The PDK used here is ASAP7 with modified .lib files: the timing, capacitance and power values were changed, while the .lef, .gds and wire RC files are unchanged. All results below are for the modified .lib, and differ from what the original PDK gives.

$ cat src/rtl/ahb_resp_mux_pkg.sv
// Shared definitions for the AHB data-phase response mux and its
// built-in default slave: bus encodings, slot numbering, FSM states
// and the select-priority helper.
package ahb_resp_mux_pkg;

    // HTRANS transfer types
    localparam logic [1:0] HTRANS_IDLE   = 2'b00;
    localparam logic [1:0] HTRANS_BUSY   = 2'b01;
    localparam logic [1:0] HTRANS_NONSEQ = 2'b10;
    localparam logic [1:0] HTRANS_SEQ    = 2'b11;

    // HRESP encodings
    localparam logic HRESP_OKAY  = 1'b0;
    localparam logic HRESP_ERROR = 1'b1;

    // Decoder slots; the last one is the unmapped region served internally
    localparam int         NSLOT        = 8;
    localparam logic [2:0] DEFAULT_SLOT = 3'd7;

    // Default-slave FSM states
    typedef enum logic [1:0] {
        DS_IDLE = 2'b00,
        DS_ERR1 = 2'b01,
        DS_ERR2 = 2'b10
    } ds_state_t;

    // Overlapping decoder regions resolve to the lowest set index;
    // no select at all lands on the default (unmapped) slot.
    function automatic logic [2:0] eff_select(input logic [7:0] hsel);
        logic [2:0] idx;
        idx = DEFAULT_SLOT;
        for (int i = NSLOT - 1; i >= 0; i--) begin
            if (hsel[i]) begin
                idx = 3'(i);
            end
        end
        return idx;
    endfunction

endpackage

$ cat src/rtl/ahb_resp_mux_default_slave.sv
// Built-in default slave for the unmapped region. Answers active
// transfers with the two-cycle AHB ERROR response and counts how many
// ERROR responses it has started (saturating).
module ahb_default_slave
    import ahb_resp_mux_pkg::*;
#(
    parameter int CNT_W = 8
) (
    input  logic             HCLK,
    input  logic             HRESETn,
    input  logic             HSEL7_eff,
    input  logic [1:0]       HTRANS,
    input  logic             HREADY,
    output logic             HREADYOUT,
    output logic             HRESP,
    output logic [CNT_W-1:0] ERR_CNT
);

    ds_state_t        state_reg;
    ds_state_t        state_next;
    logic             active;
    logic             start;
    logic             hreadyout_reg;
    logic             hresp_reg;
    logic [CNT_W-1:0] cnt_reg;

    // Decode whether the sampled address phase is a real (NONSEQ/SEQ)
    // transfer to the unmapped region, and pick the next FSM state.
    always_comb begin
        active     = 1'b0;
        state_next = DS_IDLE;
        case (HTRANS)
            HTRANS_IDLE, HTRANS_BUSY:  active = 1'b0;
            HTRANS_NONSEQ, HTRANS_SEQ: active = 1'b1;
            default:                   active = 1'b0;
        endcase
        start = HREADY && HSEL7_eff && active;
        case (state_reg)
            DS_IDLE: state_next = start ? DS_ERR1 : DS_IDLE;
            DS_ERR1: state_next = DS_ERR2;
            DS_ERR2: state_next = start ? DS_ERR1 : DS_IDLE;
            default: state_next = DS_IDLE;
        endcase
    end

    // State, registered bus outputs and the saturating ERROR counter.
    always_ff @(posedge HCLK or negedge HRESETn) begin
        if (!HRESETn) begin
            state_reg     <= DS_IDLE;
            hreadyout_reg <= 1'b1;
            hresp_reg     <= HRESP_OKAY;
            cnt_reg       <= '0;
        end else begin
            state_reg     <= state_next;
            // Wait state only in ERR1; ERROR held through ERR1 and ERR2
            hreadyout_reg <= (state_next != DS_ERR1);
            hresp_reg     <= (state_next == DS_IDLE) ? HRESP_OKAY : HRESP_ERROR;
            if ((state_next == DS_ERR1) && (cnt_reg != {CNT_W{1'b1}})) begin
                cnt_reg <= cnt_reg + 1'b1;
            end
        end
    end

    assign HREADYOUT = hreadyout_reg;
    assign HRESP     = hresp_reg;
    assign ERR_CNT   = cnt_reg;

endmodule

$ cat src/rtl/ahb_resp_mux.sv
// AHB-Lite data-phase response mux. Registers the prioritised decoder
// select at the end of each address phase and returns the selected
// slave's HRDATA/HREADY/HRESP to the single master. Slot 7 is served by
// the built-in default slave.
module ahb_resp_mux
    import ahb_resp_mux_pkg::*;
#(
    parameter int DATA_W = 32,
    parameter int NSLV   = 7,
    parameter int CNT_W  = 8
) (
    input  logic                   HCLK,
    input  logic                   HRESETn,
    input  logic [7:0]             HSEL,
    input  logic [1:0]             HTRANS,
    input  logic [NSLV*DATA_W-1:0] HRDATA_S,
    input  logic [NSLV-1:0]        HREADYOUT_S,
    input  logic [NSLV-1:0]        HRESP_S,
    output logic [DATA_W-1:0]      HRDATA,
    output logic                   HREADY,
    output logic                   HRESP,
    output logic [CNT_W-1:0]       ERR_CNT
);

    logic [2:0]        sel_eff;
    logic [2:0]        sel_q;
    logic              ds_hreadyout;
    logic              ds_hresp;
    logic [DATA_W-1:0] rdata_slot [NSLOT];
    logic              ready_slot [NSLOT];
    logic              resp_slot  [NSLOT];

    assign sel_eff = eff_select(HSEL);

    // Capture the data-phase owner whenever the current transfer completes.
    always_ff @(posedge HCLK or negedge HRESETn) begin
        if (!HRESETn) begin
            sel_q <= DEFAULT_SLOT;
        end else if (HREADY) begin
            sel_q <= sel_eff;
        end
    end

    // Flatten external slaves and the default slave into one 8-slot table;
    // slots beyond the external slaves are answered by the default slave.
    for (genvar gi = 0; gi < NSLOT; gi++) begin : g_slot
        if (gi < NSLV) begin : g_ext
            assign rdata_slot[gi] = HRDATA_S[gi*DATA_W +: DATA_W];
            assign ready_slot[gi] = HREADYOUT_S[gi];
            assign resp_slot[gi]  = HRESP_S[gi];
        end else begin : g_dflt
            assign rdata_slot[gi] = '0;
            assign ready_slot[gi] = ds_hreadyout;
            assign resp_slot[gi]  = ds_hresp;
        end
    end

    assign HRDATA = rdata_slot[sel_q];
    assign HREADY = ready_slot[sel_q];
    assign HRESP  = resp_slot[sel_q];

    ahb_default_slave #(
        .CNT_W (CNT_W)
    ) u_default_slave (
        .HCLK      (HCLK),
        .HRESETn   (HRESETn),
        .HSEL7_eff (sel_eff == DEFAULT_SLOT),
        .HTRANS    (HTRANS),
        .HREADY    (HREADY),
        .HREADYOUT (ds_hreadyout),
        .HRESP     (ds_hresp),
        .ERR_CNT   (ERR_CNT)
    );

endmodule
$ cat config.mk
export PLATFORM = asap7
export DESIGN_NAME = ahb_resp_mux
export DESIGN_NICKNAME = d
export VERILOG_FILES = /design/src/rtl/ahb_resp_mux_pkg.sv /design/src/rtl/ahb_resp_mux_default_slave.sv /design/src/rtl/ahb_resp_mux.sv
export SDC_FILE = /design/constraint.sdc
export NUM_CORES = 1
export LEC_CHECK = 0
export ABC_CLOCK_PERIOD_IN_PS = 163
export BC_NLDM_LIB_FILES = /design/modified/asap7sc7p5t_AO_RVT_FF_nldm_211120.lib /design/modified/asap7sc7p5t_INVBUF_RVT_FF_nldm_220122.lib /design/modified/asap7sc7p5t_OA_RVT_FF_nldm_211120.lib /design/modified/asap7sc7p5t_SIMPLE_RVT_FF_nldm_211120.lib /design/modified/asap7sc7p5t_SEQ_RVT_FF_nldm_220123.lib
export BUFFER_PORTS_ARGS = -buffer_cell BUFx2_ASAP7_75t_R
export CAP_MARGIN = 20
export CORE_UTILIZATION = 38
export CORNER = BC
export CTS_BUF_LIST = BUFx2_ASAP7_75t_R
export CTS_CLUSTER_DIAMETER = 30
export DETAILED_ROUTE_END_ITERATION = 8
export GPL_ROUTABILITY_DRIVEN = 0
export PLACE_DENSITY = 0.8
export SYNTH_ARGS = -nofsm -noshare
export SYNTH_HDL_FRONTEND = slang
export SYNTH_SLANG_ARGS = --single-unit
$ cat constraint.sdc
# times in ps, capacitances in fF
create_clock -name HCLK -period 163 [get_ports HCLK]
set_input_delay 24.45 -clock HCLK [delete_from_list [all_inputs] [get_ports HCLK]]
set_output_delay 24.45 -clock HCLK [all_outputs]
set_load 2 [all_outputs]
$ cat asap7_excerpts/config.mk
# Excerpt of asap7/config.mk
# A value set with ?= is a default, which the design's own settings replace.
export DONT_USE_CELLS          = *x1p*_ASAP7* *xp*_ASAP7*
export DONT_USE_CELLS          += SDF* ICG*
export IO_PLACER_H             ?= M4
export IO_PLACER_V             ?= M5
export MIN_ROUTING_LAYER       ?= M2
export MIN_CLK_ROUTING_LAYER   ?= M4
export MAX_ROUTING_LAYER       ?= M7
$ cat asap7_excerpts/tech.lef
# Excerpt of asap7/lef/asap7_tech_1x_201209.lef
LAYER M2
  TYPE ROUTING ;
  DIRECTION HORIZONTAL ;
  WIDTH 0.018 ;
  PITCH 0.045 0.036 ;
END M2
LAYER M3
  TYPE ROUTING ;
  DIRECTION VERTICAL ;
  PITCH 0.036 ;
  WIDTH 0.018 ;
END M3
LAYER M4
  TYPE ROUTING ;
  DIRECTION HORIZONTAL ;
  PITCH 0.048 ;
  WIDTH 0.024 ;
END M4
LAYER M5
  TYPE ROUTING ;
  DIRECTION VERTICAL ;
  PITCH 0.048 ;
  WIDTH 0.024 ;
END M5
LAYER M6
  TYPE ROUTING ;
  DIRECTION HORIZONTAL ;
  PITCH 0.064 ;
  WIDTH 0.032 ;
END M6
LAYER M7
  TYPE ROUTING ;
  DIRECTION VERTICAL ;
  PITCH 0.064 ;
  WIDTH 0.032 ;
  TYPE ROUTING ;
  DIRECTION VERTICAL ;
END M7
# Excerpt of asap7/lef/asap7sc7p5t_28_R_1x_220121a.lef
SITE asap7sc7p5t
  CLASS CORE ;
  SIZE 0.054 BY 0.270 ;
END asap7sc7p5t
$ cat asap7_excerpts/setRC.tcl
# Excerpt of asap7/setRC.tcl
# Resistance in kohm and capacitance in fF, per um of wire. Final timing uses extracted values instead.
set_layer_rc -layer M2 -resistance 4.62311E-02 -capacitance 1.84542E-01
set_layer_rc -layer M3 -resistance 3.63251E-02 -capacitance 1.53955E-01
set_layer_rc -layer M4 -resistance 2.03083E-02 -capacitance 1.89434E-01
set_layer_rc -layer M5 -resistance 1.93005E-02 -capacitance 1.71593E-01
set_layer_rc -layer M6 -resistance 1.18619E-02 -capacitance 1.76146E-01
set_layer_rc -layer M7 -resistance 1.25311E-02 -capacitance 1.47030E-01
set_wire_rc -signal -resistance 3.23151E-02 -capacitance 1.73323E-01
set_wire_rc -clock -resistance 5.13971E-02 -capacitance 1.44549E-01
$ cat asap7_excerpts/modified/cells.lib
/* Modified .lib (not the original ASAP7 values) */
/* An excerpt, not the whole library; the values are the modified ones that the flow read. Cells:
   for some kinds of gate, the type with the most instances after synthesis (run 1). Some cells of
   the worst setup path after layout (run 1) are included. Delay tables are given for some arcs of
   that path, cut to the rows and columns near its slews and loads. Where several tables fit an
   arc's edges, the slowest sets its delay; tables that set no delay on this path are left out. The
   other tables are samples, cut to their first index points. Units and nominal conditions, the same
   in each file, are given once. Everything else is left out. */
/* /design/modified/asap7sc7p5t_AO_RVT_FF_nldm_211120.lib (modified) */
library (asap7sc7p5t_AO_RVT_FF_nldm_211120) {
  delay_model : table_lookup;
  capacitive_load_unit (1,ff);
  leakage_power_unit : "1pW";
  time_unit : "1ps";
  voltage_unit : "1V";
  input_threshold_pct_fall : 50;
  input_threshold_pct_rise : 50;
  nom_voltage : 0.77;
  output_threshold_pct_fall : 50;
  output_threshold_pct_rise : 50;
  slew_lower_threshold_pct_fall : 10;
  slew_lower_threshold_pct_rise : 10;
  slew_upper_threshold_pct_fall : 90;
  slew_upper_threshold_pct_rise : 90;
  lu_table_template (delay_template_7x7_x1) {
    variable_1 : input_net_transition;
    variable_2 : total_output_net_capacitance;
  }
  power_lut_template (power_template_7x7_x1) {
    variable_1 : input_transition_time;
    variable_2 : total_output_net_capacitance;
  }
  cell (AO21x1_ASAP7_75t_R) {
    area : 0.08748;
    leakage_power () {
      value : 42.6479;
    }
    pin (Y) {
      direction : output;
      function : "(A1 * A2) + (B)";
      internal_power () {
        related_pin : "B";
        when : "(!A1 * !A2)";
        rise_power (power_template_7x7_x1) {
          index_1 ("5, 10, 20");
          index_2 ("0.72, 1.44, 2.88");
          values ( \
            "0.145739, 0.152595, 0.158541", \
            "0.138741, 0.144383, 0.150537", \
            "0.134644, 0.139758, 0.146257" \
          );
        }
      }
    }
    pin (A1) {
      direction : input;
      capacitance : 0.601408;
    }
    pin (A2) {
      direction : input;
      capacitance : 0.615148;
    }
    pin (B) {
      direction : input;
      capacitance : 0.615429;
    }
  }
  cell (AOI21x1_ASAP7_75t_R) {
    area : 0.11664;
    pin (Y) {
      direction : output;
      function : "(!A1 * !B) + (!A2 * !B)";
      timing () {
        related_pin : "B";
        timing_sense : negative_unate;
        timing_type : combinational;
        when : "(A1 * !A2)";
        cell_fall (delay_template_7x7_x1) {
          index_1 ("5, 10");
          index_2 ("0.72, 1.44, 2.88");
          values ( \
            "3.90218, 4.91591, 6.93589", \
            "4.86648, 6.09154, 8.09272" \
          );
        }
      }
    }
    pin (A1) {
      direction : input;
      capacitance : 1.2026;
    }
    pin (A2) {
      direction : input;
      capacitance : 1.05708;
    }
    pin (B) {
      direction : input;
      capacitance : 1.20437;
    }
  }
}
/* /design/modified/asap7sc7p5t_INVBUF_RVT_FF_nldm_220122.lib (modified) */
library (asap7sc7p5t_INVBUF_RVT_FF_nldm_211120) {
  lu_table_template (delay_template_7x7_x1) {
    variable_1 : input_net_transition;
    variable_2 : total_output_net_capacitance;
  }
  cell (BUFx12f_ASAP7_75t_R) {
    area : 0.26244;
    pin (Y) {
      direction : output;
      function : "A";
      timing () {
        related_pin : "A";
        timing_sense : positive_unate;
        timing_type : combinational;
        cell_rise (delay_template_7x7_x1) {
          index_1 ("5, 10, 20");
          index_2 ("5.76, 11.52");
          values ( \
            "9.29791, 10.7668", \
            "10.4992, 11.9649", \
            "12.4649, 13.9475" \
          );
        }
      }
    }
    pin (A) {
      direction : input;
      capacitance : 2.18547;
    }
  }
  cell (BUFx2_ASAP7_75t_R) {
    area : 0.0729;
    leakage_power () {
      value : 45.2289;
    }
    pin (Y) {
      direction : output;
      function : "A";
    }
    pin (A) {
      direction : input;
      capacitance : 0.484715;
    }
  }
  cell (INVx1_ASAP7_75t_R) {
    area : 0.04374;
    leakage_power () {
      value : 25.4406;
    }
    pin (Y) {
      direction : output;
      function : "!A";
      timing () {
        related_pin : "A";
        timing_sense : negative_unate;
        timing_type : combinational;
        cell_rise (delay_template_7x7_x1) {
          index_1 ("5, 10");
          index_2 ("0.72, 1.44, 2.88");
          values ( \
            "3.55216, 4.90282, 7.54763", \
            "4.56302, 6.05296, 8.68586" \
          );
        }
      }
    }
    pin (A) {
      direction : input;
      capacitance : 0.485438;
    }
  }
}
/* /design/modified/asap7sc7p5t_OA_RVT_FF_nldm_211120.lib (modified) */
library (asap7sc7p5t_OA_RVT_FF_nldm_211120) {
  lu_table_template (delay_template_7x7_x1) {
    variable_1 : input_net_transition;
    variable_2 : total_output_net_capacitance;
  }
  cell (OA211x2_ASAP7_75t_R) {
    area : 0.11664;
    leakage_power () {
      value : 69.2181;
    }
    pin (Y) {
      direction : output;
      function : "(A1 * B * C) + (A2 * B * C)";
      timing () {
        related_pin : "A1";
        timing_sense : positive_unate;
        timing_type : combinational;
        cell_rise (delay_template_7x7_x1) {
          index_1 ("5, 10");
          index_2 ("1.44, 2.88, 5.76");
          values ( \
            "11.0346, 12.6788, 15.3943", \
            "11.8439, 13.4335, 16.1621" \
          );
        }
      }
    }
    pin (A1) {
      direction : input;
      capacitance : 0.497873;
    }
    pin (A2) {
      direction : input;
      capacitance : 0.524785;
    }
    pin (B) {
      direction : input;
      capacitance : 0.402056;
    }
    pin (C) {
      direction : input;
      capacitance : 0.41148;
    }
  }
}
/* /design/modified/asap7sc7p5t_SIMPLE_RVT_FF_nldm_211120.lib (modified) */
library (asap7sc7p5t_SIMPLE_RVT_FF_nldm_250407) {
  lu_table_template (delay_template_7x7) {
    variable_1 : input_net_transition;
    variable_2 : total_output_net_capacitance;
  }
  power_lut_template (power_template_7x7) {
    variable_1 : input_transition_time;
    variable_2 : total_output_net_capacitance;
  }
  cell (AND2x2_ASAP7_75t_R) {
    area : 0.08748;
    cell_leakage_power : 47.5225;
    leakage_power () {
      value : 47.5225;
    }
    pin (Y) {
      direction : output;
      function : "(A * B)";
      internal_power () {
        related_pin : "B";
        rise_power (power_template_7x7) {
          index_1 ("5, 10, 20");
          index_2 ("1.44, 2.88");
          values ( \
            "0.698744, 0.722077", \
            "0.688178, 0.708574", \
            "0.674881, 0.687497" \
          );
        }
      }
    }
    pin (A) {
      direction : input;
      capacitance : 0.531595;
    }
    pin (B) {
      direction : input;
      capacitance : 0.54239;
    }
  }
  cell (AND2x4_ASAP7_75t_R) {
    area : 0.1458;
    pin (Y) {
      direction : output;
      function : "(A * B)";
      timing () {
        related_pin : "A";
        timing_sense : positive_unate;
        timing_type : combinational;
        cell_rise (delay_template_7x7) {
          index_1 ("5, 10");
          index_2 ("2.88, 5.76, 11.52");
          values ( \
            "9.76978, 11.4937, 14.4694", \
            "10.4423, 12.1666, 15.1437" \
          );
        }
      }
    }
    pin (A) {
      direction : input;
      capacitance : 1.06059;
    }
    pin (B) {
      direction : input;
      capacitance : 1.02206;
    }
  }
  cell (NAND2x1_ASAP7_75t_R) {
    area : 0.08748;
    cell_leakage_power : 43.8137;
    leakage_power () {
      value : 43.8137;
    }
    pin (Y) {
      direction : output;
      function : "(!A) + (!B)";
      timing () {
        related_pin : "A";
        timing_sense : negative_unate;
        timing_type : combinational;
        cell_rise (delay_template_7x7) {
          index_1 ("5, 10, 20");
          index_2 ("0.72, 1.44");
          values ( \
            "7.21209, 9.0742", \
            "8.7364, 10.6096", \
            "11.4337, 13.6625" \
          );
        }
      }
    }
    pin (A) {
      direction : input;
      capacitance : 1.12214;
    }
    pin (B) {
      direction : input;
      capacitance : 1.12377;
    }
  }
  cell (NOR2x1_ASAP7_75t_R) {
    area : 0.08748;
    cell_leakage_power : 29.3587;
    leakage_power () {
      value : 29.3587;
    }
    pin (Y) {
      direction : output;
      function : "(!A * !B)";
      timing () {
        related_pin : "A";
        timing_sense : negative_unate;
        timing_type : combinational;
        cell_rise (delay_template_7x7) {
          index_1 ("5, 10");
          index_2 ("0.72, 1.44");
          values ( \
            "3.77544, 4.82658", \
            "4.45359, 5.53828" \
          );
        }
      }
    }
    pin (A) {
      direction : input;
      capacitance : 1.00228;
    }
    pin (B) {
      direction : input;
      capacitance : 1.01585;
    }
  }
  cell (OR2x2_ASAP7_75t_R) {
    area : 0.08748;
    cell_leakage_power : 55.5355;
    leakage_power () {
      value : 55.5355;
    }
    pin (Y) {
      direction : output;
      function : "(A) + (B)";
    }
    pin (A) {
      direction : input;
      capacitance : 0.476519;
    }
    pin (B) {
      direction : input;
      capacitance : 0.474795;
    }
  }
  cell (OR4x1_ASAP7_75t_R) {
    area : 0.10206;
    pin (Y) {
      direction : output;
      function : "(A) + (B) + (C) + (D)";
      timing () {
        related_pin : "B";
        timing_sense : positive_unate;
        timing_type : combinational;
        cell_fall (delay_template_7x7) {
          index_1 ("5, 10");
          index_2 ("1.44, 2.88, 5.76, 11.52");
          values ( \
            "25.5558, 30.0695, 37.6688, 51.2257", \
            "26.4588, 30.9718, 38.575, 52.1292" \
          );
        }
      }
    }
    pin (A) {
      direction : input;
      capacitance : 0.545252;
    }
    pin (B) {
      direction : input;
      capacitance : 0.509325;
    }
    pin (C) {
      direction : input;
      capacitance : 0.508237;
    }
    pin (D) {
      direction : input;
      capacitance : 0.523268;
    }
  }
  cell (TIEHIx1_ASAP7_75t_R) {
    area : 0.04374;
    cell_leakage_power : 0.553501;
    leakage_power () {
      value : 0.553501;
    }
    pin (H) {
      direction : output;
      function : "1";
    }
  }
  cell (XNOR2x2_ASAP7_75t_R) {
    area : 0.16038;
    cell_leakage_power : 143.559;
    leakage_power () {
      value : 143.559;
    }
    pin (Y) {
      direction : output;
      function : "(A * B) + (!A * !B)";
      timing () {
        related_pin : "A";
        timing_sense : non_unate;
        timing_type : combinational;
        cell_rise (delay_template_7x7) {
          index_1 ("5, 10, 20");
          index_2 ("1.44, 2.88");
          values ( \
            "15.3441, 17.022", \
            "16.1991, 17.881", \
            "17.6955, 19.3753" \
          );
        }
      }
    }
    pin (A) {
      direction : input;
      capacitance : 0.757568;
    }
    pin (B) {
      direction : input;
      capacitance : 0.710038;
    }
  }
}
/* /design/modified/asap7sc7p5t_SEQ_RVT_FF_nldm_220123.lib (modified) */
library (asap7sc7p5t_SEQ_RVT_FF_nldm_220123) {
  lu_table_template (delay_template_7x7) {
    variable_1 : input_net_transition;
    variable_2 : total_output_net_capacitance;
  }
  power_lut_template (passive_power_template_7x1) {
    variable_1 : input_transition_time;
  }
  cell (DFFASRHQNx1_ASAP7_75t_R) {
    area : 0.37908;
    leakage_power () {
      value : 146.817;
    }
    pin (QN) {
      direction : output;
      function : "IQN";
      timing () {
        related_pin : "CLK";
        timing_sense : non_unate;
        timing_type : rising_edge;
        cell_rise (delay_template_7x7) {
          index_1 ("5, 10, 20");
          index_2 ("0.72, 1.44");
          values ( \
            "28.0774, 30.7616", \
            "29.2288, 31.9208", \
            "31.2868, 33.979" \
          );
        }
      }
    }
    pin (CLK) {
      direction : input;
      capacitance : 0.337112;
      internal_power () {
        when : "(!D * !RESETN * !SETN * !QN)";
        rise_power (passive_power_template_7x1) {
          index_1 ("5, 10");
          values ( \
            "0.50844, 0.501083" \
          );
        }
      }
    }
    pin (D) {
      direction : input;
      capacitance : 0.417697;
    }
    pin (RESETN) {
      direction : input;
      capacitance : 0.537949;
    }
    pin (SETN) {
      direction : input;
      capacitance : 0.780188;
    }
    ff (IQN,IQNN) {
      clear : "!SETN";
      clocked_on : "CLK";
      next_state : "!D";
      preset : "!RESETN";
    }
  }
}
# results with the modified .lib
Word-level counts from Yosys, hierarchy flattened
Cells that the tools add are included.
{"block": "op_classes", "reduce_logical": 9, "shifts": 0, "bitwise": 1, "n_eq_ne": 9, "mux": 20, "n_mul": 0, "order_cmp": 1, "addsub": 1, "div": 0}
{"operator": "$bmux 32 s3", "n": 1}
{"operator": "$mux 32", "n": 2}
{"operator": "$mux 3", "n": 5}
{"operator": "$add 8x1->8 const B", "n": 1}
{"operator": "$ne 8x8->1 const B", "n": 1}
{"operator": "$mux 1", "n": 7}
{"operator": "$bmux 1 s3", "n": 2}
{"operator": "$eq 2x1->1 const B", "n": 3}
{"operator": "$eq 2x2->1 const B", "n": 3}
{"operator": "$logic_not 2->1", "n": 3}
{"operator": "$reduce_or 2->1", "n": 3}
{"operator": "$ge 4x4->1 const B", "n": 1}
{"operator": "$not 3->4", "n": 1}
{"operator": "$pmux 2 s2", "n": 1}
{"operator": "$eq 3x3->1 const B", "n": 1}
{"operator": "$logic_and 1x1->1", "n": 3}
{"operator": "$mux 2", "n": 1}
{"operator": "$ne 2x1->1 const B", "n": 1}
{"operator": "$pmux 1 s2", "n": 1}
{"block": "word_totals", "output_inout_bits": 42, "latchBits": 0, "register_bits": 15, "mem_bits_ro": 0, "word_cells": 46, "mem_bits_rw": 0, "mem_count": 0}

Depth between registers and ports, before layout
Gate-level depths: netlist (run 1).
{"block": "logic_depth", "word_depth": 14, "mapped_depth": 8, "mapped_depth_nobuf": 6}

Hierarchy
From an unflattened synthesis (run 1), not the netlist that was laid out.
{"block": "unflattened", "hier_cells": 472, "area_unflattened_um2": 50.374}
{"module": "ahb_resp_mux", "instances": 1, "area_each_um2": 42.340, "seq_area_each_um2": 1.137, "cells_each": 422}
{"module": "ahb_default_slave", "instances": 1, "area_each_um2": 8.034, "seq_area_each_um2": 4.549, "cells_each": 50}

Least setup slack after synthesis (run 1)
OpenSTA, ideal clock, no wires.
{"block": "synth_timing", "path_kind": "input-to-reg", "startpoint": "in HSEL[1]", "endpoint": "reg u_default_slave.cnt_reg[3] (netlist: u_default_slave.ERR_CNT[3])", "slack_ps": -9.6, "path_stages": 6, "arrival_time_ps": 161.4, "path_buffers": 1, "cell_sequence": "OR4x1 -> OR5x1 -> OR4x1 -> BUFx6f -> OR5x1 -> XNOR2x1"}
{"block": "synth_between", "elab_chain_cells": 9}
{"element": "start, declared", "line": "ahb_resp_mux.sv:14", "text": "input logic [7:0] HSEL,"}
{"element": "$mux 3 (2 in series)", "line": "ahb_resp_mux_pkg.sv:33", "text": "if (hsel[i]) begin"}
{"element": "$eq 3x3->1", "line": "ahb_resp_mux.sv:67", "text": ".HSEL7_eff (sel_eff == DEFAULT_SLOT),"}
{"element": "$logic_and 1x1->1 (2 in series)", "line": "ahb_resp_mux_default_slave.sv:37", "text": "start = HREADY && HSEL7_eff && active;"}
{"element": "$mux 1", "line": "ahb_resp_mux_default_slave.sv:39, ahb_resp_mux_default_slave.sv:41"}
{"element": "$pmux 2 s2", "line": "ahb_resp_mux_default_slave.sv:38", "text": "case (state_reg)"}
{"element": "$eq 2x1->1", "line": "ahb_resp_mux_default_slave.sv:58", "text": "if ((state_next == DS_ERR1) && (cnt_reg != {CNT_W{1'b1}})) begin"}
{"element": "$logic_and 1x1->1", "line": "ahb_resp_mux_default_slave.sv:58"}
{"element": "end signal, assigned", "line": "ahb_resp_mux_default_slave.sv:59", "text": "cnt_reg <= cnt_reg + 1'b1;"}
{"element": "end, declared", "line": "ahb_resp_mux_default_slave.sv:25", "text": "logic [CNT_W-1:0] cnt_reg;"}
Every way passes these cells.
A chain may end at the register's enable or synchronous reset.

Worst setup path in the final report (run 1)
{"block": "layout_timing", "startpoint": "reg sel_q[1]", "endpoint": "reg u_default_slave.cnt_reg[5] (netlist: u_default_slave.ERR_CNT[5])"}
{"block": "layout_between", "elab_chain_cells": 10}
{"element": "start, declared", "line": "ahb_resp_mux.sv:26", "text": "logic [2:0] sel_q;"}
{"element": "start signal, assigned", "line": "ahb_resp_mux.sv:40", "text": "sel_q <= sel_eff;"}
{"element": "$not 3->4 (not written as such)", "line": "ahb_resp_mux.sv:59", "text": "assign HREADY = ready_slot[sel_q];"}
{"element": "$bmux 1 s3", "line": "ahb_resp_mux.sv:59"}
{"element": "$mux 1 (not written as such) (2 in series)", "line": "ahb_resp_mux.sv:59"}
{"element": "$logic_and 1x1->1 (2 in series)", "line": "ahb_resp_mux_default_slave.sv:37"}
{"element": "$mux 1", "line": "ahb_resp_mux_default_slave.sv:39, ahb_resp_mux_default_slave.sv:41"}
{"element": "$pmux 2 s2", "line": "ahb_resp_mux_default_slave.sv:38"}
{"element": "$eq 2x1->1", "line": "ahb_resp_mux_default_slave.sv:58"}
{"element": "$logic_and 1x1->1", "line": "ahb_resp_mux_default_slave.sv:58"}
Every way passes these cells. The select of a mux whose other input is x is not followed.

The excerpt's cells in the synthesized netlist (run 1)
{"cell": "AO21x1", "n": 109, "total_area_um2": 9.535}
{"cell": "AND2x2", "n": 74, "total_area_um2": 6.474}
{"cell": "BUFx2", "n": 44, "total_area_um2": 3.208}
{"cell": "OR2x2", "n": 38, "total_area_um2": 3.324}
{"cell": "OA211x2", "n": 36, "total_area_um2": 4.199}
{"cell": "INVx1", "n": 20, "total_area_um2": 0.875}
{"cell": "DFFASRHQNx1", "n": 15, "total_area_um2": 5.686}
{"cell": "AOI21x1", "n": 4, "total_area_um2": 0.467}
{"cell": "OR4x1", "n": 4, "total_area_um2": 0.408}
{"cell": "NOR2x1", "n": 4, "total_area_um2": 0.350}
{"cell": "XNOR2x2", "n": 3, "total_area_um2": 0.481}
{"cell": "NAND2x1", "n": 3, "total_area_um2": 0.262}
{"cell": "TIEHIx1", "n": 1, "total_area_um2": 0.044}
{"cell": "types not in the excerpt (9)", "n": 81, "total_area_um2": 9.885}
{"cell": "all cells", "n": 436, "total_area_um2": 45.198}

Cell delays on the worst setup path of the routed design (run 1)
Extracted parasitics: loads include the wires, and delays are computed at the effective capacitance, not at the whole load.
{"block": "layout_path_start", "path_kind": "reg-to-reg", "launch_clock_arrival_ps": 22.7}
{"cell": "DFFASRHQNx1", "arc": "CLK -> QN", "edge_in_out": "rise -> rise", "wire_delay_in_ps": 0.0, "input_slew_ps": 13.0, "fanout": 1, "load_cap_fF": 1.24, "cell_delay_ps": 31.8, "t_out_ps": 54.5}
{"cell": "BUFx6f", "arc": "A -> Y", "edge_in_out": "rise -> rise", "wire_delay_in_ps": 0.1, "input_slew_ps": 12.8, "fanout": 5, "load_cap_fF": 6.92, "cell_delay_ps": 12.2, "t_out_ps": 66.7}
{"cell": "BUFx12f", "arc": "A -> Y", "edge_in_out": "rise -> rise", "wire_delay_in_ps": 0.8, "input_slew_ps": 8.9, "fanout": 6, "load_cap_fF": 8.51, "cell_delay_ps": 10.4, "t_out_ps": 78.0}
{"cell": "BUFx6f", "arc": "A -> Y", "edge_in_out": "rise -> rise", "wire_delay_in_ps": 1.5, "input_slew_ps": 8.6, "fanout": 3, "load_cap_fF": 3.20, "cell_delay_ps": 9.8, "t_out_ps": 89.4}
{"cell": "AND2x4", "arc": "A -> Y", "edge_in_out": "rise -> rise", "wire_delay_in_ps": 0.3, "input_slew_ps": 5.3, "fanout": 1, "load_cap_fF": 1.28, "cell_delay_ps": 8.8, "t_out_ps": 98.5}
{"cell": "AOI21x1", "arc": "B -> Y", "edge_in_out": "rise -> fall", "wire_delay_in_ps": 0.1, "input_slew_ps": 4.0, "fanout": 2, "load_cap_fF": 1.78, "cell_delay_ps": 5.1, "t_out_ps": 103.7}
{"cell": "AO21x1", "arc": "A2 -> Y", "edge_in_out": "fall -> fall", "wire_delay_in_ps": 0.1, "input_slew_ps": 9.5, "fanout": 2, "load_cap_fF": 1.56, "cell_delay_ps": 12.8, "t_out_ps": 116.6}
{"cell": "OR4x1", "arc": "B -> Y", "edge_in_out": "fall -> fall", "wire_delay_in_ps": 0.2, "input_slew_ps": 8.5, "fanout": 6, "load_cap_fF": 4.26, "cell_delay_ps": 34.0, "t_out_ps": 150.9}
{"cell": "OR4x1", "arc": "A -> Y", "edge_in_out": "fall -> fall", "wire_delay_in_ps": 0.6, "input_slew_ps": 27.8, "fanout": 1, "load_cap_fF": 0.89, "cell_delay_ps": 26.9, "t_out_ps": 178.4}
{"cell": "XNOR2x2", "arc": "A -> Y", "edge_in_out": "fall -> rise", "wire_delay_in_ps": 0.1, "input_slew_ps": 10.5, "fanout": 1, "load_cap_fF": 0.60, "cell_delay_ps": 15.3, "t_out_ps": 193.7}
{"block": "layout_path_end", "arrival_time_ps": 193.8, "required_ps": 175.7, "slack_ps": -18.1}

# results with the modified .lib
==> summary.txt, run 1 <==
Timing
  – Clock Skews: 1.46 ps
  – Max-slew violations: 0
  – Final worst path period share: 111%
  – Hold_ws: 2.29 ps
  – Setup violations, final: 43
  – Final Critical Period: 181 ps
  – Slew HR: 80.5%
  – Final setup margin: -18.1 ps
  – Unrepaired setup endpoints after global routing: true
  – Max Freq: 5520 MHz
  – Slew @ Worst Pin: 62.5 ps
  – Fin. Hold Viols: 0

Floorplan
  – IO Pins: 292
  – Row Count: 40
  – Die area: 167 sq um
  – Die Wd: 12.9 um
  – Die Ht: 12.9 um
  – Core Area: 117 sq um
  – Initial Utilization: 38.6%

Detailed routing
  – Routed Antenna Nets: 0
  – Total Routed Length: 1960 um
  – DRC viols: 0
  – Mean routed wirelength per cell: 2.34 um
  – M4 WL: 305 um
  – Wl on M2: 625 um
  – Pre-antenna DRT Iters: 4
  – DR iter-0 viols: 174
  – M3 routed WL: 881 um
  – Total number of vias: 5954
  – Via density: 7.10

Critical path
  – CP Buf/Inv Count: 3
  – Crit path launch type: flip-flop
  – CP max stage cell: OR4x1
  – Worst EP required: 176 ps
  – CP top delay family: simple AND/OR/NAND/NOR gates
  – Slowest stage delay, CP: 34 ps
  – Crit path DAT: 194 ps
  – Largest fanout on the critical path: 6
  – Crit-path cells: BUFx6f, BUFx12f, BUFx6f, AND2x4, AOI21x1, AO21x1, OR4x1, OR4x1, XNOR2x2
  – Setup CP Type: flip-flop to flip-flop
  – Crit path capture type: flip-flop

Power and ir drop
  – Reg power frac: 3.7%
  – Power per standard cell area: 65400 nW/um^2
  – Total power: 5.05 mW
  – Gate power share: 94.6%
  – Clk pwr share: 1.7%
  – Switching Fraction: 26.7%
  – Leakage: 29.3 nW
  – P_sw: 1.35 mW
  – P_int: 3.70 mW
  – Worst VDD drop: 0.0368 V

Logic synthesis
  – Cell count after synthesis: 436
  – Count of cell types in the netlist: 22
  – Netlist Area Pre-Place: 45.2 sq um
  – Largest cells by area after synthesis: AO21x1 (21%), AND2x2 (14%), DFFASRHQNx1 (13%), AO221x1 (10%), OA211x2 (9.3%)
  – Flops & latches, synth: 15
  – Post-synth top area share: 21.1%
  – Most common cell in the netlist: AO21x1
  – Cell taking the most area after synthesis: AO21x1
  – Yosys Warn Count: 1
  – Synth Flop Type: DFFASRHQNx1
  – Post-synth top cells: AO21x1 (109), AND2x2 (74), BUFx2 (44)
  – Mean Syn Cell Area: 0.104 sq um
  – Asr flop ratio synth: 100%
  – Post-synthesis sequential area ratio: 12.6%

Clocking
  – CTS tree: done
  – CTS root buf: BUFx2
  – Htree depth: 1
  – Num CTS Buffers: 3
  – Clock buffer depth: 2
  – Hold Buf Count CTS: 0
  – CTS Sinks: 15
  – Clock transition at the registers of the reported paths: 13 ps
  – Worst-Skew Late Latency: 23 ps

Layout
  – Layout cell share with drive strength beyond 1: 71.8%
  – Post-layout util: 65.9%
  – Max FFs per register: 8
  – P&R area growth vs syn: 70.8%
  – Nets: 1010
  – Ant. Diodes: 0
  – FF+latch area: 5.69 sq um
  – Multi-input combinational cell area: 35.6 sq um
  – FILL cells: 598

Place
  – Place WS: -8.07 ps
  – Dpl hpwl: 1490 um
  – I/O Buffers: 289

Run status
  – Status: complete, but fails checks
  – Failing checks: setup timing

Global routing
  – Total GRT Usage: 12.9%
  – First-pass GRT wire length: 2810 um
  – GRT overflow: 0
  – Largest net degree at the start of global routing: 34
  – Vias in the first global route: 5457

Min path
  – HP Class: primary input to asynchronous set/reset pin

Job
  – Maxcap violations: 0
[worst paths after layout]
path	from	end	slack (ps)	depth (start not counted)
min in group HCLK	HSEL[1]	sel_q[0]$_DFFE_PN1P_	19	4
hold / removal	HRESETn	u_default_slave.ERR_CNT[7]$_DFFE_PN0P_	2	1
setup reg to reg	sel_q[1]$_DFFE_PN1P_	u_default_slave.ERR_CNT[5]$_DFFE_PN0P_	-18	9
max in group asynchronous	HRESETn	sel_q[1]$_DFFE_PN1P_	142	1
hold reg to reg	u_default_slave.state_reg[1]$_DFF_PN0_	u_default_slave.state_reg[1]$_DFF_PN0_	30	1
setup / recovery	sel_q[1]$_DFFE_PN1P_	u_default_slave.ERR_CNT[5]$_DFFE_PN0P_	-18	9
[repair_timing]
action | in CTS | in global routing
endpoints found under the setup margin | 38 | 43
setup buffers | 5 | 1
pin swaps | 11 | 9
cloned | 10 | 7
gates resized for setup | 70 | 61
[cell families after synthesis]
logic type	synth area share [%]
compound gates	50.2
xor+xnor	1.84
buf+inv	9.35
flops	12.6
other cells	0.0968
simple gates	25.9
[power groups by stage]
stage / registers (mW) / logic [mW] / clock network (mW)
floorplan: 0.190 / 2.47 / 0
global placement: 0.192 / 3.47 / 0
detailed placement: 0.192 / 3.50 / 0
CTS: 0.185 / 4.21 / 0.0848
global route: 0.187 / 4.89 / 0.0891
finish: 0.186 / 4.78 / 0.0851
[per-layer routing]
| layer | global-route usage [%] | share of wire [%] | up-vias |
|---|---|---|---|
| M2 | 28.0 | 32 | 2905 |
| M5 | 4.57 | 7.5 | 2 |
| M1 | - | - | 2212 |
| M4 | 4.83 | 16 | 160 |
| M7 | 0 | 0 | - |
| M6 | 0 | 0 | 2 |
| M3 | 25.6 | 45 | 673 |
[layout make-up]
class	count	share of cell area (%)
well taps	80	3.02
clock buffers	3	0.283
inverters	20	1.30
clock inverters	1	0.0755
repair buffers	350	41.0
tie cells	15	0.850
flip-flops and latches	15	7.36
multi-input cells	355	46.1
[cells in the final DEF, fill, tap and decap left out, drive strengths merged, types with 5 or more instances in the layout]
cell and count:
BUF 353, AO21 109, AND2 74, OR2 38
OA211 36, OA21 34, AO221 32, INV 21
DFFASRHQN 15, TIEHI 15, OR4 5, XNOR2 5
[metrics by stage]
| step | cells | setup TNS, ps | area, sq um |
|---|---|---|---|
| floorplan | 450 | -0.0550 | 45.8 |
| global placement | 812 | -18.9 | 69.8 |
| detailed placement | 812 | -35.2 | 69.8 |
| CTS | 831 | -482 | 74.3 |
| global route | 839 | -722 | 77.2 |
| finish | 839 | -571 | 77.2 |
Note: power is estimated with default switching activity, not from simulation.
==> run 2: changes to the inputs <==
Settings changed: ABC_CLOCK_PERIOD_IN_PS 163 to 150.
Clock period 163 ps to 150 ps, I/O delays scaled along.
# results with the modified .lib
==> run 2 against run 1 <==
The run still ends with setup timing unresolved. Clock-buffer cell count rose by 1. Register-to-register slack got worse by 11 ps. Maximum frequency rose by 1.0%. Flip-flop and latch count did not move. Hold slack got worse by 1.7 ps. Routed wire length rose by 1.4%. Clock power rose by 22%. Utilization fell by 0.72 points. Critical endpoint unchanged. Largest power group unchanged.
==> summary.txt, run 2 (synthesis results as in run 1) <==
Run status
  – Status: complete, but fails checks
  – Failing checks: setup timing

Clocking
  – Clock buffer depth: 2
  – Htree depth: 1
  – Worst-Skew Late Latency: 23 ps
  – Num CTS Buffers: 3
  – CTS tree: done
  – CTS root buf: BUFx2
  – CTS Sinks: 15
  – Clock transition at the registers of the reported paths: 13 ps

Critical path
  – Worst R2R Setup Slack: -29 ps
  – CP top delay family: simple AND/OR/NAND/NOR gates
  – CP Buf/Inv Count: 2
  – CP max stage cell: DFFASRHQNx1
  – Crit path DAT: 191 ps
  – Largest fanout on the critical path: 7
  – Crit-path cells: BUFx6f, BUFx6f, AND2x4, AOI21x1, AO21x1, OR4x1, OR4x1, XNOR2x2
  – Setup CP Type: flip-flop to flip-flop
  – Crit path capture type: flip-flop
  – Crit path launch type: flip-flop
  – Slowest stage delay, CP: 37 ps
  – Worst EP required: 162 ps

Timing
  – Clock Skews: 1.64 ps
  – Setup violations, final: 45
  – Fin. Hold Viols: 0
  – Max-slew violations: 0
  – Final worst path period share: 119%
  – Final setup margin: -29.2 ps
  – Final TNS setup: -1110 ps
  – Max Freq: 5580 MHz
  – Slew @ Worst Pin: 39.8 ps
  – Final Critical Period: 179 ps
  – Unrepaired setup endpoints after global routing: true
  – Slew HR: 87.6%

Floorplan
  – Die Ht: 12.9 um
  – Initial Utilization: 38.6%
  – IO Pins: 292
  – Row Count: 40
  – Core Area: 117 sq um
  – Die Wd: 12.9 um
  – Die area: 167 sq um

Global routing
  – Total GRT Usage: 13.1%
  – First-pass GRT wire length: 2860 um
  – Largest net degree at the start of global routing: 38
  – GRT overflow: 0
  – Vias in the first global route: 5763

Layout
  – Multi-input combinational cell area: 35.4 sq um
  – Max FFs per register: 8
  – Commonest non-fill, non-tap cells in the layout: BUFx2 (282), AO21x1 (109), AND2x2 (73)
  – Post-layout util: 65.1%
  – Ant. Diodes: 0
  – P&R area growth vs syn: 69.0%
  – Layout cell share with drive strength beyond 1: 72.2%
  – Final instance area: 76.4 sq um
  – FILL cells: 650
  – FF+latch area: 5.69 sq um
  – Commonest non-fill, non-tap cell in the layout: BUFx2
  – Nets: 1020

Detailed routing
  – Routed Antenna Nets: 0
  – Total Routed Length: 1990 um
  – Mean routed wirelength per cell: 2.34 um
  – M4 WL: 318 um
  – Total number of vias: 6095
  – M3 routed WL: 909 um
  – DRC viols: 0
  – Wl on M2: 604 um
  – DR iter-0 viols: 126
  – Pre-antenna DRT Iters: 4
  – Via density: 7.18

Place
  – Area after DPL: 70.7 sq um
  – I/O Buffers: 289
  – Dpl hpwl: 1540 um

Power and ir drop
  – P_int: 3.82 mW
  – Total power: 5.26 mW
  – P_sw: 1.44 mW
  – Worst VDD drop: 0.0353 V
  – Leakage: 28.3 nW
  – Switching Fraction: 27.4%
  – Power per standard cell area: 68800 nW/um^2
  – Clk pwr share: 2.0%
  – Gate power share: 94.1%
  – Reg power frac: 3.9%

Job
  – Maxcap violations: 0

Min path
  – HP Class: primary input to asynchronous set/reset pin
## run 2: path summary, 6_finish.rpt
| check | startpoint | end | cells after the start |
|---|---|---|---|
| hold reg to reg | u_default_slave.state_reg[1]$_DFF_PN0_ | u_default_slave.state_reg[1]$_DFF_PN0_ | 1 |
| max in group asynchronous | HRESETn | sel_q[2]$_DFFE_PN1P_ | 1 |
| setup reg to reg | sel_q[1]$_DFFE_PN1P_ | u_default_slave.ERR_CNT[5]$_DFFE_PN0P_ | 8 |
| hold / removal | HRESETn | u_default_slave.ERR_CNT[6]$_DFFE_PN0P_ | 1 |
| setup / recovery | sel_q[1]$_DFFE_PN1P_ | u_default_slave.ERR_CNT[5]$_DFFE_PN0P_ | 8 |
| min in group HCLK | HSEL[1] | sel_q[0]$_DFFE_PN1P_ | 4 |
## run 2: layout make-up
type | count | share of cell area [%]
tie | 15 | 0.859
timing repair buffer | 360 | 40.6
sequential | 15 | 7.45
multi-input combinational | 355 | 46.4
clock buffer | 4 | 0.382
tap | 80 | 3.05
inverter | 20 | 1.24
## run 2: power groups by stage
stage               clock network (mW)  logic, mW  registers [mW]
floorplan                            0       2.70           0.206
global placement                     0       3.84           0.207
detailed placement                   0       3.87           0.207
CTS                              0.104       4.46           0.205
global route                     0.107       5.06           0.206
finish                           0.104       4.95           0.205
## run 2: worst register-to-register path: stages (launching register included)
cell	delay (ps)
DFFASRHQNx1	37
BUFx6f	15
BUFx6f	11
AND2x4	10
AOI21x1	5
AO21x1	14
OR4x1	32
OR4x1	29
XNOR2x2	15
## run 2: through the flow
step,hold WS [ps],worst slack [ps],std cells
4_1_cts,1.82,-26.5,840
3_5_place_dp,29.3,-19.2,821
3_3_place_gp,29.0,-16.5,821
5_1_grt,1.14,-32.6,849
2_1_floorplan,2.90,-13.0,450
6_report,0.599,-29.2,849
## run 2: repair_timing
action	in CTS	in global routing
setup buffers	9	7
hold buffers	0	0
cloned	6	4
pin swaps	7	6
resized for setup	42	40
setup endpoints to repair	44	45
## run 2: metal layers
layer / GRT usage, % / share of wire [%] / vias to the layer above
M7: 0 / 0 / -
M6: 0 / 0 / 0
M5: 4.55 / 7.9 / 0
M4: 5.58 / 16 / 166
M3: 26.8 / 46 / 635
M2: 27.1 / 30 / 3064
M1: - / - / 2230
==> run 3: changes to the inputs <==
Settings changed: CORE_MARGIN set to 0.75.
# results with the modified .lib
==> run 3 against run 2 <==
The run still ends with setup timing unresolved. Register-to-register slack better by 6 ps. Sequential power about the same. Maximum frequency down 0.77%. Power up 3.5%. Final area up 0.32%. Via count down 2.5%. Non-clock buffer count down 13. Global-route usage up 0.21 points. Critical path depth down 1. Clock-buffer cell count down 1. Setup slack worse by 1.4 ps. Routed wire length down 8.6%. Critical endpoint is now HRDATA[0].
==> summary.txt, run 3 (synthesis results as in run 1) <==
Detailed routing
  – Total Routed Length: 1820 um
  – Total number of vias: 5945
  – Wl on M2: 550 um
  – DR iter-0 viols: 212
  – M4 WL: 307 um
  – Mean routed wirelength per cell: 2.17 um
  – DRC viols: 0
  – Routed Antenna Nets: 0
  – Pre-antenna DRT Iters: 4
  – M3 routed WL: 827 um
  – Via density: 7.11

Critical path
  – Slowest stage delay, CP: 34 ps
  – CP max stage cell: DFFASRHQNx1
  – Most used cell, CP: BUFx6f
  – Setup CP Type: flip-flop to output pin
  – Crit path DAT: 158 ps
  – Largest fanout on the critical path: 27
  – CP Buf/Inv Count: 3
  – Crit path capture type: output pin
  – Crit path launch type: flip-flop
  – CP top delay family: buffers and inverters
  – Worst EP required: 128 ps
  – Crit-path cells: BUFx6f, BUFx12f, OR2x2, OA211x2, AO21x1, OA21x2, BUFx6f

Power and ir drop
  – Gate power share: 94.4%
  – Worst VDD drop: 0.0451 V
  – Switching Fraction: 26.3%
  – Reg power frac: 3.7%
  – P_int: 4.01 mW
  – Power per standard cell area: 71000 nW/um^2
  – P_sw: 1.43 mW
  – Leakage: 28.9 nW
  – Clk pwr share: 1.8%

Timing
  – Fin. Hold Viols: 0
  – Unrepaired setup endpoints after global routing: true
  – Final setup margin: -30.6 ps
  – Clock Skews: 1.26 ps
  – Hold_ws: 7.91 ps
  – Setup violations, final: 44
  – Final worst path period share: 120%
  – Slew @ Worst Pin: 49.9 ps
  – Max-slew violations: 0
  – Max Freq: 5540 MHz
  – Final Critical Period: 181 ps
  – Slew HR: 84.4%

Clocking
  – Worst-Skew Late Latency: 24 ps
  – Clock buffer depth: 2
  – CTS Sinks: 15
  – CTS root buf: BUFx2
  – Num CTS Buffers: 3
  – Htree depth: 1
  – Clock transition at the registers of the reported paths: 14 ps
  – CTS tree: done

Layout
  – Commonest non-fill, non-tap cells in the layout: BUFx2 (260), AO21x1 (109), AND2x2 (71)
  – Layout cell share with drive strength beyond 1: 72.1%
  – P&R area growth vs syn: 69.5%
  – Post-layout util: 65.4%
  – Layout Cells excl Fill: 836
  – Nets: 1007
  – Commonest non-fill, non-tap cell in the layout: BUFx2
  – Ant. Diodes: 0
  – FILL cells: 578
  – Max FFs per register: 8

Run status
  – Failing checks: setup timing
  – Status: complete, but fails checks

Place
  – I/O Buffers: 289
  – Placed Instances: 821
  – Dpl hpwl: 1430 um

Floorplan
  – Core Area: 117 sq um
  – IO Pins: 292
  – Die Wd: 12.4 um
  – Die area: 154 sq um
  – Die Ht: 12.4 um
  – Initial Utilization: 38.6%
  – Row Count: 40

Min path
  – HP Class: primary input to asynchronous set/reset pin

Global routing
  – Vias in the first global route: 5748
  – First-pass GRT wire length: 2680 um
  – GRT overflow: 0
  – Largest net degree at the start of global routing: 43
  – Total GRT Usage: 13.3%

Job
  – Maxcap violations: 0
-- run 3: cell count changes in the layout (fill, tap and decap cells not counted), moves of 2 or more --
cell    before  now
AND2x2      73   71
AND2x4       1    3
BUFx2      282  260
BUFx3       39   31
BUFx4f       5    3
BUFx6f      26   44
-- run 3: metrics by stage --
step / TNS (ps) / setup WS [ps] / instance area (sq um) / total power, mW
after floorplan: -61.2 / -13.0 / 45.9 / 2.90
after global placement: -396 / -16.5 / 70.8 / 4.08
after detailed placement: -470 / -19.9 / 70.8 / 4.11
after CTS: -998 / -27.2 / 75.0 / 5.07
after global routing: -1247 / -33.8 / 76.6 / 5.55
final: -1116 / -30.6 / 76.6 / 5.44
-- run 3: area by class of cell --
class | instances | area [sq um] | area share, %
repair buffers | 347 | 31.0 | 40.5
clock inverters | 1 | 0.0875 | 0.114
inverters | 20 | 0.933 | 1.22
clock buffers | 3 | 0.219 | 0.285
well taps | 80 | 2.33 | 3.04
flip-flops and latches | 15 | 5.69 | 7.42
tie cells | 15 | 0.656 | 0.856
multi-input cells | 355 | 35.7 | 46.5
-- run 3: what timing repair did --
| action | in CTS | in global routing |
|---|---|---|
| gates cloned | 2 | 2 |
| setup buffers | 7 | 1 |
| endpoints found under the hold margin | 0 | 1 |
| hold buffers | 0 | 1 |
| gates resized for setup | 78 | 44 |
| endpoints found under the setup margin | 44 | 44 |
| pin swaps | 14 | 15 |
-- run 3: path summary, 6_finish.rpt --
kind                                                          end  slack [ps]                                   start  depth (start not counted)
min in group HCLK                            sel_q[0]$_DFFE_PN1P_          17                                 HSEL[1]                          4
min reg2reg                u_default_slave.state_reg[1]$_DFF_PN0_          30  u_default_slave.state_reg[1]$_DFF_PN0_                          1
max                                                     HRDATA[0]         -31                    sel_q[1]$_DFFE_PN1P_                          7
max reg2reg                u_default_slave.ERR_CNT[5]$_DFFE_PN0P_         -24                    sel_q[1]$_DFFE_PN1P_                          8
min                        u_default_slave.ERR_CNT[6]$_DFFE_PN0P_           8                                 HRESETn                          2
max in group asynchronous                    sel_q[0]$_DFFE_PN1P_         124                                 HRESETn                          2
-- run 3: routing by layer --
metal / global-route usage (%) / vias up / share of wire [%]
M7: 0 / - / 0
M6: 0 / 0 / 0
M5: 4.31 / 0 / 7.3
M4: 4.92 / 165 / 17
M3: 27.7 / 671 / 45
M2: 28.0 / 2903 / 30
M1: - / 2206 / -
-- run 3: power by group through the flow --
stage,registers (mW),clock network (mW),logic (mW)
finish,0.203,0.101,5.14
global route,0.205,0.106,5.24
CTS,0.202,0.0998,4.77
detailed placement,0.207,0,3.90
global placement,0.207,0,3.88
floorplan,0.206,0,2.70
